**config.mk**
```make
export PLATFORM = ihp-sg13g2
export DESIGN_NAME = keypad_entry_scanner
export DESIGN_NICKNAME = d
export VERILOG_FILES = /design/src/rtl/keypad_entry_scanner.sv
export SDC_FILE = /design/constraint.sdc
export NUM_CORES = 1
export LEC_CHECK = 0
export ABC_AREA = 0
export BUFFER_PORTS_ARGS = -buffer_cell sg13g2_buf_2
export CORE_UTILIZATION = 45
export CTS_CLUSTER_SIZE = 5
export DETAILED_ROUTE_END_ITERATION = 8
export HOLD_SLACK_MARGIN = 0.1
export PLACE_DENSITY = 0.62
export SETUP_SLACK_MARGIN = 0.2
export SYNTH_ARGS = -nofsm -noshare
export SYNTH_HDL_FRONTEND = slang
export SYNTH_SLANG_ARGS = --single-unit
```
**constraint.sdc**
```tcl
create_clock -name clk -period 3.4 [get_ports clk]
set_input_delay 0.51 -clock clk [delete_from_list [all_inputs] [get_ports clk]]
set_output_delay 0.51 -clock clk [all_outputs]
set_load 0.005 [all_outputs]
```
**src/rtl/keypad_entry_scanner.sv**
```systemverilog
// keypad_entry_scanner: drives one active-low column of a 4x4 keypad at a time,
// collects the row readback for a full scan, debounces the scan result and
// accepts keys. Accepted digits shift into a two-digit BCD entry.
//
//   state      | meaning
//   -----------+----------------------------------------------------------
//   ST_IDLE    | no key being tracked; waiting for a single-key scan
//   ST_CONFIRM | candidate key seen; counting identical consecutive scans
//   ST_HELD    | key accepted; counting empty scans before release
module keypad_entry_scanner #(
  parameter int unsigned SCAN_DIV       = 100000,
  parameter int unsigned DEBOUNCE_SCANS = 4
) (
  input  logic       clk,
  input  logic       reset,
  input  logic [3:0] row_in,
  output logic [3:0] col_drive,
  output logic [3:0] key_code,
  output logic       key_valid,
  output logic       key_held,
  output logic [3:0] units,
  output logic [3:0] tens
);

  localparam int unsigned DIV_W = (SCAN_DIV > 1) ? $clog2(SCAN_DIV) : 1;
  localparam int unsigned CNT_W = $clog2(DEBOUNCE_SCANS + 1);
  localparam logic [DIV_W-1:0] DIV_LAST = DIV_W'(SCAN_DIV - 1);
  // A counter at this value means the current scan completes the debounce run.
  localparam logic [CNT_W-1:0] DB_LAST  = CNT_W'(DEBOUNCE_SCANS - 1);

  typedef enum logic [1:0] {
    ST_IDLE    = 2'd0,
    ST_CONFIRM = 2'd1,
    ST_HELD    = 2'd2
  } state_t;

  logic [3:0]       row_meta_q, row_sync_q;
  logic [DIV_W-1:0] div_q, div_d;
  logic [1:0]       col_idx_q, col_idx_d;
  logic [3:0]       col_drive_q;
  logic [15:0]      acc_q, scan_now;
  logic             tick, eos;
  logic [4:0]       hit_cnt;
  logic [3:0]       hit_pos, scan_code;
  logic             scan_none, scan_single, accept;

  state_t           state_q;
  logic [3:0]       cand_q;
  logic [CNT_W-1:0] match_q, rel_q;
  logic [3:0]       key_code_q, units_q, tens_q;
  logic             key_valid_q, key_held_q;

  // Matrix position {row, col} to key code.
  function automatic logic [3:0] key_map(input logic [3:0] pos);
    logic [3:0] code;
    unique case (pos)
      4'd0:  code = 4'h1;
      4'd1:  code = 4'h2;
      4'd2:  code = 4'h3;
      4'd3:  code = 4'hA;
      4'd4:  code = 4'h4;
      4'd5:  code = 4'h5;
      4'd6:  code = 4'h6;
      4'd7:  code = 4'hB;
      4'd8:  code = 4'h7;
      4'd9:  code = 4'h8;
      4'd10: code = 4'h9;
      4'd11: code = 4'hC;
      4'd12: code = 4'hE;
      4'd13: code = 4'h0;
      4'd14: code = 4'hF;
      default: code = 4'hD;
    endcase
    return code;
  endfunction

  // Two-flop synchroniser for the asynchronous, pulled-up row lines.
  always_ff @(posedge clk) begin
    if (reset) begin
      row_meta_q <= 4'hF;
      row_sync_q <= 4'hF;
    end else begin
      row_meta_q <= row_in;
      row_sync_q <= row_meta_q;
    end
  end

  assign tick      = (div_q == DIV_LAST);
  assign eos       = tick && (col_idx_q == 2'd3);
  assign div_d     = tick ? '0 : div_q + 1'b1;
  assign col_idx_d = tick ? col_idx_q + 2'd1 : col_idx_q;

  // Scan result so far with the current column's rows merged in (pressed = 1).
  always_comb begin
    scan_now = acc_q;
    for (int r = 0; r < 4; r++) begin
      scan_now[{2'(r), col_idx_q}] = ~row_sync_q[r];
    end
  end

  // Count pressed intersections; position is only meaningful for a single hit.
  always_comb begin
    hit_cnt = '0;
    hit_pos = '0;
    for (int i = 0; i < 16; i++) begin
      if (scan_now[i]) begin
        hit_cnt = hit_cnt + 5'd1;
        hit_pos = 4'(i);
      end
    end
  end

  assign scan_none   = (hit_cnt == 5'd0);
  assign scan_single = (hit_cnt == 5'd1);
  assign scan_code   = key_map(hit_pos);

  // Column stepping: divider, column index, column drive and scan accumulator.
  always_ff @(posedge clk) begin
    if (reset) begin
      div_q       <= '0;
      col_idx_q   <= '0;
      col_drive_q <= 4'b1110;
      acc_q       <= '0;
    end else begin
      div_q     <= div_d;
      col_idx_q <= col_idx_d;
      if (tick) begin
        col_drive_q <= {col_drive_q[2:0], col_drive_q[3]};
        acc_q       <= eos ? '0 : scan_now;
      end
    end
  end

  // Accept happens either straight from IDLE (single-scan debounce) or when the
  // confirm run reaches its final matching scan.
  always_comb begin
    accept = 1'b0;
    if (eos && scan_single) begin
      if (state_q == ST_IDLE) begin
        accept = (DEBOUNCE_SCANS == 1);
      end else if (state_q == ST_CONFIRM) begin
        accept = (scan_code == cand_q) && (match_q == DB_LAST);
      end
    end
  end

  // Debounce FSM plus key/entry output registers, advanced at end-of-scan.
  always_ff @(posedge clk) begin
    if (reset) begin
      state_q     <= ST_IDLE;
      cand_q      <= '0;
      match_q     <= '0;
      rel_q       <= '0;
      key_code_q  <= '0;
      key_valid_q <= 1'b0;
      key_held_q  <= 1'b0;
      units_q     <= '0;
      tens_q      <= '0;
    end else begin
      key_valid_q <= 1'b0;
      if (accept) begin
        state_q     <= ST_HELD;
        cand_q      <= scan_code;
        match_q     <= '0;
        rel_q       <= '0;
        key_code_q  <= scan_code;
        key_valid_q <= 1'b1;
        key_held_q  <= 1'b1;
        if (scan_code <= 4'd9) begin
          tens_q  <= units_q;
          units_q <= scan_code;
        end else if (scan_code == 4'hA) begin
          tens_q  <= '0;
          units_q <= '0;
        end
      end else if (eos) begin
        unique case (state_q)
          ST_IDLE: begin
            if (scan_single) begin
              cand_q  <= scan_code;
              match_q <= CNT_W'(1);
              state_q <= ST_CONFIRM;
            end
          end
          ST_CONFIRM: begin
            if (scan_single && (scan_code == cand_q)) begin
              match_q <= match_q + 1'b1;
            end else begin
              match_q <= '0;
              state_q <= ST_IDLE;
            end
          end
          ST_HELD: begin
            if (!scan_none) begin
              rel_q <= '0;
            end else if (rel_q == DB_LAST) begin
              rel_q      <= '0;
              key_held_q <= 1'b0;
              state_q    <= ST_IDLE;
            end else begin
              rel_q <= rel_q + 1'b1;
            end
          end
          default: state_q <= ST_IDLE;
        endcase
      end
    end
  end

  assign col_drive = col_drive_q;
  assign key_code  = key_code_q;
  assign key_valid = key_valid_q;
  assign key_held  = key_held_q;
  assign units     = units_q;
  assign tens      = tens_q;

endmodule
```
# After elaboration in Yosys (flattened, before gate mapping)
# Memories as Yosys holds them, arrays and structs flattened.
# Index checks and enable logic that the tools add are counted.
# word_totals
regBits,73
inputBits,6
elab_cells,165
n_memories,1
out_inout_bits,18
romBits,64
# classes
reduce_logical,27
addsub,19
eq_ne,17
mux,72
bitwise_logic,4
n_lt_le_gt_ge,9
# memory_table
name,depth,word_bits,rd,rd_ports_with_merged_regs,write_ports,line,source
(name not given),16,4,1,0,0,56,unique case (pos)
# op_table
op,count
two-way mux 4 bit,21
adder 5 x 1 -> 5 bit (second input constant),15
two-way mux 5 bit,15
bitwise mux 16 bit,4
adder 17 x 1 -> 17 bit (second input constant),1
equality test 17 bit (second input constant),1
two-way mux 16 bit,1
nonzero test 2 bit,8
two-way mux 1 bit,15
two-way mux 2 bit,6
two-way mux 3 bit,4
!= test 3 bit (second input constant),4
less-than comparator 4 x 5 -> 1 bit (second input constant),2
AND reduction 5 bit,2
demux 1 bit (select 2 bit),4
>= comparator 4 x 1 -> 1 bit (second input constant),2
logical AND 1 bit,8
!= test 2 bit (second input constant),4
adder 3 x 1 -> 3 bit (second input constant),2
equality test 3 x 2 -> 1 bit (second input constant),2
one-hot mux 2 bit (3 select lines),1
one-hot mux 3 bit (2 select lines),1
AND reduction 3 bit,2
equality test 5 x 1 -> 1 bit (second input constant),1
other kinds (16),22

# Depth between registers and ports, before layout
# Gate-level depths: netlist of run 1.
# depth
ltp_word,45
depth_mapped,19
depth_no_buf,11

# Worst setup path after synthesis of run 1
# No wires, ideal clock.
# synth_path
kind,flip-flop to flip-flop
startpoint,register col_idx_q[0]
endpoint,register tens_q[0] (netlist: tens[0])
path_buffers,5
required_time_ns,3.273
path_stages_with_launch,17
path_slack_ns,1.028
setup_ns,0.127
arrival_time_ns,2.245
period_less_slack_ns,2.372
path_cell_list,dfrbpq_1 -> buf_16 -> buf_8 -> nand2b_2 -> a21o_1 -> nand4_1 -> nor4_1 -> or4_1 -> buf_2 -> mux2_1 -> o21ai_1 -> and4_1 -> buf_2 -> nand3_1 -> buf_8 -> or4_1 -> o21ai_1
# synth_between
elab_chain_cells,43
word_cells_on_any_way,85
classes_between,add/sub: 15; order compare: 9; eq/ne: 4; mux: 47; reduce/logical: 9; memory: 1
# synth_rtl
item,line,source
from (decl),39,"logic [1:0] col_idx_q, col_idx_d;"
from (signal assigned),126,col_idx_q <= col_idx_d;
less-than comparator 2 x 5 -> 1 bit (not written as such) or >= comparator 2 x 1 -> 1 bit (tied branches),97,"scan_now[{2'(r), col_idx_q}] = ~row_sync_q[r];"
logical AND 1 bit (not written as such),97,
two-way mux 1 bit (not written as such),97,
demux 1 bit (select 2 bit),97,
bitwise mux 16 bit (4 in a row),97,
two-way mux 1 bit,106,if (scan_now[i]) begin
adder 5 x 1 -> 5 bit,107,hit_cnt = hit_cnt + 5'd1;
two-way mux 5 bit,106,
[24 not listed],n/a,
adder 5 x 1 -> 5 bit,107,
two-way mux 5 bit,106,
adder 5 x 1 -> 5 bit,107,
two-way mux 5 bit,106,
equality test 5 x 1 -> 1 bit,114,assign scan_single = (hit_cnt == 5'd1);
logical AND 1 bit,138,if (eos && scan_single) begin
two-way mux 1 bit,138,
AND reduction 2 bit (no line),n/a,
to (signal assigned),170,tens_q <= units_q;
to (decl),50,"logic [3:0] key_code_q, units_q, tens_q;"
# Several ways; a longest one is shown, not always the timed one.
# A chain may end at the register's enable or synchronous reset.

# Worst setup path in the final report of run 1
# layout_path
startpoint,register col_idx_q[1]
endpoint,register state_q[1]
# layout_between
elab_chain_cells,44
word_cells_on_any_way,89
classes_between,add/sub: 15; order compare: 8; eq/ne: 7; mux: 47; reduce/logical: 11; memory: 1
# layout_rtl
item,line,source
less-than comparator 2 x 5 -> 1 bit (not written as such) or >= comparator 2 x 1 -> 1 bit (tied branches),97,
logical AND 1 bit (not written as such),97,
two-way mux 1 bit (not written as such),97,
demux 1 bit (select 2 bit),97,
bitwise mux 16 bit (4 in a row),97,
two-way mux 1 bit,106,
adder 5 x 1 -> 5 bit,107,
two-way mux 5 bit,106,
[25 not listed],n/a,
two-way mux 5 bit,106,
adder 5 x 1 -> 5 bit,107,
two-way mux 5 bit,106,
equality test 5 x 1 -> 1 bit,114,
logical AND 1 bit,138,
two-way mux 1 bit,138,
!= test 3 bit (no line) or nonzero test 2 bit (tied branches),n/a,
AND reduction 5 bit (no line),n/a,
to (signal assigned),150,state_q <= ST_IDLE;
to (signal assigned),162,state_q <= ST_HELD;
to (signal assigned),182,state_q <= ST_CONFIRM;
to (decl),47,state_t state_q;
# Several ways; a longest one is shown, not always the timed one.

==> results.sh, run 1 <==
export IMPL_drt_total_wl_mm=19.8
export IMPL_area_growth_synth_to_final_pct=10.8
export IMPL_synth_top_cell_by_area="dfrbpq_1"
export IMPL_vias_per_cell=6.26
export IMPL_grt_setup_unrepaired="no"
export IMPL_diodes=0
export IMPL_critPathLaunchType="register"
export IMPL_synth_avg_cell_area_um2=14.0
export IMPL_drive_gt1_share_pct=6.42
export IMPL_portBuffers=23
export IMPL_cts_root_buffer="buf_8"
export IMPL_ys_seq_area_share_pct=34.1
export IMPL_drt_iter0_markers=342
export IMPL_numCtsBuffers=17
export IMPL_dpl_cell_area_um2=10800
export IMPL_grt_max_degree=17
export IMPL_hold_class="reg2reg"
export IMPL_worst_setup_path_end_kind="register"
export IMPL_fmax_mhz=341
export IMPL_cts_sinks=73
export IMPL_num_rows=40
export IMPL_worstPathCellList="buf_1 -> buf_1 -> buf_1 -> nand3b_1 -> a21o_1 -> and2_1 -> a221oi_1 -> nor2_1 -> a21o_1 -> a221oi_1 -> xnor2_1 -> buf_1 -> nor4_1 -> a21oi_1 -> a221oi_1"
export IMPL_cts_tree="built"
export IMPL_cp_data_required_time_ns=3.56
export IMPL_avgRoutedWirePerCell_um=23.1
export IMPL_p_clk_share_pct=44.5
export IMPL_grt_overflow=0
export IMPL_cpPeakStageDelay_ns=0.30
export IMPL_ant_nets=0
export IMPL_grt_first_pass_wirelength_mm=32.5
export IMPL_grt_pass1_vias=5332
export IMPL_violations="fanout limit"
export IMPL_synth_area_um2=10500
export IMPL_antenna_found_initial=0
export IMPL_critical_path_arrival_ns=3.10
export IMPL_power_mw=2.26
export IMPL_timing_final_hold_violations=0
export IMPL_slowest_stage="nor4_1"
export IMPL_clk_latency_ns=0.30
export IMPL_drv_fanout=1
export IMPL_sw_frac_of_total_pct=16.1
export IMPL_path_class="reg2reg"
export IMPL_core_um2=23000
export IMPL_finalSetupViolCount=0
export IMPL_internal_power_mw=1.90
export IMPL_worst_slew_pin_slew_ns=0.483
export IMPL_dp_hpwl_mm=15.7
export IMPL_cts_clk_slew_worst_paths_ns=0.03
export IMPL_slew_headroom_pct=80.7
export IMPL_fin_tns_setup_ns=0
export IMPL_synth_distinct_cells=40
export IMPL_design_area_um2=11600
export IMPL_synth_top_area_share_pct=34.1
export IMPL_die_x_um=188
export IMPL_synthCells=752
export IMPL_start_util_pct=45.6
export IMPL_yosys_warnings=1
export IMPL_hold_buffers=0
export IMPL_routed_via_count=5364
export IMPL_worstPathMaxFanout=8
export IMPL_min_period_ns=2.93
export IMPL_p_per_area_nw_per_um2=195
export IMPL_comb_power_share_pct=4.3
export IMPL_place_gp_congestion=0.479
export IMPL_clk_path_buf_depth=2
export IMPL_yosys_most_used_dff="dfrbpq_1"
export IMPL_slew_violations=0
export IMPL_die_h_um=188
export IMPL_p_seq_share_pct=51.3
export IMPL_die_area_um2=35200
export IMPL_synth_seq_cells=73
export IMPL_synth_area_leaders="dfrbpq_1 34%, o21ai_1 5.4%, nor2_1 4.8%, nand2_1 4.1%, a21oi_1 3.9%"
export IMPL_outcome="finished, violations left"
export IMPL_cts_htree_levels=4
export IMPL_crit_top_cell="buf_1"
export IMPL_route_detailed_drc=0
export IMPL_maxCapViolations=0
export IMPL_leakagePower_nw=760
export IMPL_fin_crit_sh_pct=86.3
export IMPL_layout_common_cells="73 x dfrbpq_1, 73 x tiehi, 70 x nor2_1"
export IMPL_final_nets=858
export IMPL_tapCellCount=0
export IMPL_fin_skew_ns=0.0115
export IMPL_ioPinCount=24
export IMPL_drt_pass1_iter_count=5
export IMPL_p_switching_uw=364
export IMPL_vdd_ir_drop_max_v=0.00491
export IMPL_grt_use_total_pct=7.66
metal layers:
| layer | up-vias | global-route usage (%) | routed length [um] |
|---|---|---|---|
| Metal1 | 2799 | - | - |
| Metal2 | 2418 | 19.1 | 10400 |
| Metal3 | 147 | 12.2 | 8770 |
| Metal4 | 0 | 0.126 | 660 |
| Metal5 | - | 0 | 0 |
kinds of logic after synthesis:
logic type | after synthesis | share of synthesized area [%]
simple gates | 379 | 33.2
mux | 25 | 4.72
flops | 73 | 34.1
xor+xnor | 33 | 4.57
compound gates | 151 | 14.6
buf+inv | 90 | 8.77
other cells | 1 | 0.0692
critical path, delay by kind of cell, from the launching register on:
family / cells / cell delay (ns)
xor gates and xnor gates: 1 / 0.19
buffers and inverters: 4 / 0.68
and+or+nand+nor: 4 / 0.68
DFF: 1 / 0.24
AOI/OAI and AO/OA: 6 / 1.00
power by group through the flow:
stage / logic (mW) / registers, mW / clock network (mW)
after detailed placement: 0.0941 / 1.17 / 0
final: 0.0966 / 1.16 / 1.01
after CTS: 0.0945 / 1.16 / 1.03
after floorplan: 0.0796 / 1.17 / 0
after global routing: 0.109 / 1.16 / 1.06
after global placement: 0.0919 / 1.17 / 0
timing repair:
| item | 4_1_cts | 5_1_grt |
|---|---|---|
| setup buffers | 0 | 3 |
| endpoints found under the setup margin | 0 | 13 |
| gates resized for setup | 0 | 0 |
worst paths after layout:
check / slack, ns / end / cells after the start / startpoint
worst max-delay path: 0.47 / state_q[1] / 15 / col_idx_q[1]
worst min-delay path: 0.27 / match_q[2] / 2 / match_q[2]
worst max register to register: 0.47 / state_q[1] / 15 / col_idx_q[1]
worst min register to register: 0.27 / match_q[2] / 2 / match_q[2]
cell usage after synthesis (all sizes together), types with 16 or more instances:
library cell and number:
dfrbpq 73, nor2 72, buf 70, o21ai 63, nand2 61, a21oi 47
nand3 44, and2 31, nand2b 27, nor2b 27, nor3 25, mux2 23
inv 20, nor4 20, or2 20, xnor2 20, a21o 16
metrics by stage:
step	utilization, %	hold slack, ns	setup WS, ns	cells
finish	50.5	0.269	0.465	857
global route	50.5	0.287	0.255	857
CTS	50.4	0.274	0.447	854
detailed placement	46.9	0.266	0.438	830
global placement	46.9	0.263	0.559	830
floorplan	-	0.249	1.03	824
final cells by class:
cell class,instances,area (um^2)
fillers,1379,11400
multi-input cells,588,5990
flip-flops and latches,73,3580
clock buffers,17,749
repair buffers,79,633
tie cells,73,530
inverters,20,109
clock inverters,7,38.1
flip-flops by register name, summed over array words and instances, names as in the netlist:
name / flops
div_q: 17
acc_q: 16
cand_q: 4
col_drive: 4
key_code: 4
row_meta_q: 4
row_sync_q: 4
tens: 4
units: 4
match_q: 3
rel_q: 3
col_idx_q: 2
state_q: 2
key_held: 1
key_valid: 1
Note: power is estimated with default switching activity, not from simulation.
==> run 2: changes to the inputs <==
--- a/config.mk
+++ b/config.mk
@@ -5,14 +5,15 @@
 export SDC_FILE = /design/constraint.sdc
 export NUM_CORES = 1
 export LEC_CHECK = 0
-export ABC_AREA = 0
+export ABC_AREA = 1
 export BUFFER_PORTS_ARGS = -buffer_cell sg13g2_buf_2
 export CORE_UTILIZATION = 45
 export CTS_CLUSTER_SIZE = 5
 export DETAILED_ROUTE_END_ITERATION = 8
 export HOLD_SLACK_MARGIN = 0.1
-export PLACE_DENSITY = 0.62
+export PLACE_DENSITY = 0.63
 export SETUP_SLACK_MARGIN = 0.2
+export SLEW_MARGIN = 20
 export SYNTH_ARGS = -nofsm -noshare
 export SYNTH_HDL_FRONTEND = slang
 export SYNTH_SLANG_ARGS = --single-unit
==> results.sh, run 2 <==
export IMPL_outcome="finished, violations left"
export IMPL_violations="fanout limit"
export IMPL_hold_class="reg2reg"
export IMPL_die_x_um=166
export IMPL_fin_tns_setup_ns=0
export IMPL_drv_fanout=1
export IMPL_yosys_warnings=1
export IMPL_cts_root_buffer="buf_4"
export IMPL_clk_latency_ns=0.33
export IMPL_final_common_cell="nand2_1"
export IMPL_fmax_mhz=315
export IMPL_whs_ns=0.264
export IMPL_p_per_area_nw_per_um2=197
export IMPL_ioPinCount=24
export IMPL_p_clk_share_pct=32.7
export IMPL_critical_path_arrival_ns=3.38
export IMPL_synth_compound_area_share_pct=8.94
export IMPL_comb_power_share_pct=3.9
export IMPL_num_rows=34
export IMPL_core_um2=16800
export IMPL_timing_final_hold_violations=0
export IMPL_synth_avg_cell_area_um2=13.5
export IMPL_fin_skew_ns=0.00887
export IMPL_grt_first_pass_wirelength_mm=22.4
export IMPL_numCtsBuffers=17
export IMPL_cpPeakStageDelay_ns=0.24
export IMPL_drt_iter0_markers=183
export IMPL_grt_overflow=0
export IMPL_cts_htree_levels=4
export IMPL_rrSetupSlack_ns=0.23
export IMPL_vdd_ir_drop_max_v=0.00138
export IMPL_cts_clk_slew_worst_paths_ns=0.03
export IMPL_hold_buffers=0
export IMPL_grt_use_total_pct=6.78
export IMPL_die_area_um2=27700
export IMPL_ys_seq_area_share_pct=46.1
export IMPL_p_switching_uw=288
export IMPL_cp_data_required_time_ns=3.61
export IMPL_grt_max_degree=17
export IMPL_dpl_cell_area_um2=8480
export IMPL_p_seq_share_pct=63.4
export IMPL_synthCells=574
export IMPL_regMostFlops="div_q"
export IMPL_critPathLaunchType="register"
export IMPL_synthXorXnorAreaFrac_pct=1.87
export IMPL_portBuffers=23
export IMPL_sw_frac_of_total_pct=15.8
export IMPL_avgRoutedWirePerCell_um=18.7
export IMPL_grt_pass1_vias=3993
export IMPL_design_area_um2=9280
export IMPL_yosys_most_used_dff="dfrbpq_1"
export IMPL_tapCellCount=0
export IMPL_leakagePower_nw=501
export IMPL_slew_violations=0
export IMPL_slew_headroom_pct=87.3
export IMPL_layout_common_cells="87 x nand2_1, 73 x tiehi, 72 x inv_1"
export IMPL_metal2_length_mm=7.37
export IMPL_synth_common_cells="104 x nand2_1, 73 x dfrbpq_1, 69 x nor2_1, 65 x inv_1, 62 x nand3_1"
export IMPL_pre_cts_ws_ns=-0.0782
export IMPL_ant_nets=0
export IMPL_vias_per_cell=5.49
export IMPL_internal_power_mw=1.54
export IMPL_diodes=0
export IMPL_drive_gt1_share_pct=12.3
export IMPL_cts_tree="built"
export IMPL_fin_crit_sh_pct=93.4
export IMPL_synth_comb_area_leader="simple AND/OR/NAND/NOR gates"
export IMPL_drt_total_wl_mm=13.7
export IMPL_setup_ws_ns=0.226
export IMPL_worst_setup_path_end_kind="register"
export IMPL_route_detailed_drc=0
export IMPL_synth_top_area_share_pct=46.1
export IMPL_crit_buf_inv=6
export IMPL_cpLargestDelayFamily="simple AND/OR/NAND/NOR gates"
export IMPL_synth_area_um2=7760
export IMPL_drt_pass1_iter_count=4
export IMPL_cts_sinks=73
export IMPL_synth_area_leaders="dfrbpq_1 46%, nand2_1 9.7%, nand3_1 7.3%, nor2_1 6.5%, inv_1 4.6%"
export IMPL_place_gp_congestion=0.468
export IMPL_worst_slew_pin_slew_ns=0.318
export IMPL_synth_distinct_cells=31
export IMPL_final_nets=733
export IMPL_die_h_um=166
export IMPL_grt_setup_unrepaired="yes"
export IMPL_clk_path_buf_depth=2
export IMPL_worstPathMaxFanout=6
export IMPL_reg_largest_list="div_q (17), acc_q (16)"
export IMPL_yosysMostFrequentCell="nand2_1"
export IMPL_maxCapViolations=0
export IMPL_synth_mux_area_fraction_pct=0
export IMPL_wl_metal3_mm=5.80
export IMPL_start_util_pct=46.2
export IMPL_area_growth_synth_to_final_pct=19.6
export IMPL_yosys_area_share_simple_pct=35.9
export IMPL_synth_top_cell_by_area="dfrbpq_1"
export IMPL_crit_top_cell="nand3_1"
export IMPL_metal4_length_um=538
export IMPL_slowest_stage="dfrbpq_2"
export IMPL_largest_reg_flops=17
export IMPL_routed_via_count=4017
export IMPL_path_class="reg2reg"
export IMPL_antenna_found_initial=0
export IMPL_min_period_ns=3.17
export IMPL_synth_seq_cells=73
export IMPL_finalSetupViolCount=0
export IMPL_dp_hpwl_mm=10.3
[run 2: changes by cell type after synthesis, sizes merged, moves of 18 or more]
| cell | before | now |
|---|---|---|
| inv | 20 | 70 |
| and2 | 31 | 4 |
| nand2 | 61 | 114 |
| or2 | 20 | 0 |
| nand3 | 44 | 62 |
| o21ai | 63 | 37 |
| mux2 | 23 | 0 |
| buf | 70 | 13 |
[run 2: metal layers]
layer	track usage, %	share of wire [%]
Metal2	17.3	54
Metal3	10.6	42
Metal4	0	3.9
Metal5	0	0
[run 2: power by group through the flow]
stage / Clock, mW / Combinational [mW] / Sequential (mW)
finish: 0.597 / 0.0707 / 1.16
global route: 0.654 / 0.0807 / 1.16
CTS: 0.618 / 0.0627 / 1.16
detailed placement: 0 / 0.0622 / 1.17
global placement: 0 / 0.0608 / 1.17
floorplan: 0 / 0.0484 / 1.17
[run 2: worst paths after layout]
check,startpoint,end,cells after the start
setup / recovery,col_idx_q[0],cand_q[1],32
setup reg to reg,col_idx_q[0],cand_q[1],32
hold / removal,row_meta_q[1],row_sync_q[1],1
hold reg to reg,row_meta_q[1],row_sync_q[1],1
[run 2: worst reg2reg max path, delay by kind of cell (launching register included)]
kind	cells	stage delay, ns
DFF	1	0.24
buffers and inverters	6	0.41
AOI/OAI and AO/OA	1	0.18
and+or+nand+nor	25	2.20
[run 2: final cells by class]
type	count	area, um^2
fill	978	7500
multi-input combinational	417	3700
sequential	73	3580
timing repair buffer	75	624
tie	73	530
inverter	70	408
clock buffer	17	392
clock inverter	7	38.1
[run 2: kinds of logic after synthesis]
| logic type | Yosys count |
|---|---|
| simple gates | 333 |
| buf+inv | 83 |
| compound gates | 74 |
| flops | 73 |
| xor+xnor | 10 |
| other cells | 1 |
[run 2: what timing repair did]
item / in CTS / in global routing
setup endpoints to repair: 25 / 26
resized for setup: 3 / 26
pin swaps: 5 / 33
cloned: 0 / 0
setup buffers: 9 / 24
[run 2: per-stage QoR]
stage / util (%) / total power, mW / std cells
floorplan: - / 1.22 / 646
global placement: 50.5 / 1.23 / 675
detailed placement: 50.5 / 1.23 / 675
CTS: 53.6 / 1.84 / 708
global route: 55.3 / 1.89 / 732
finish: 55.3 / 1.82 / 732
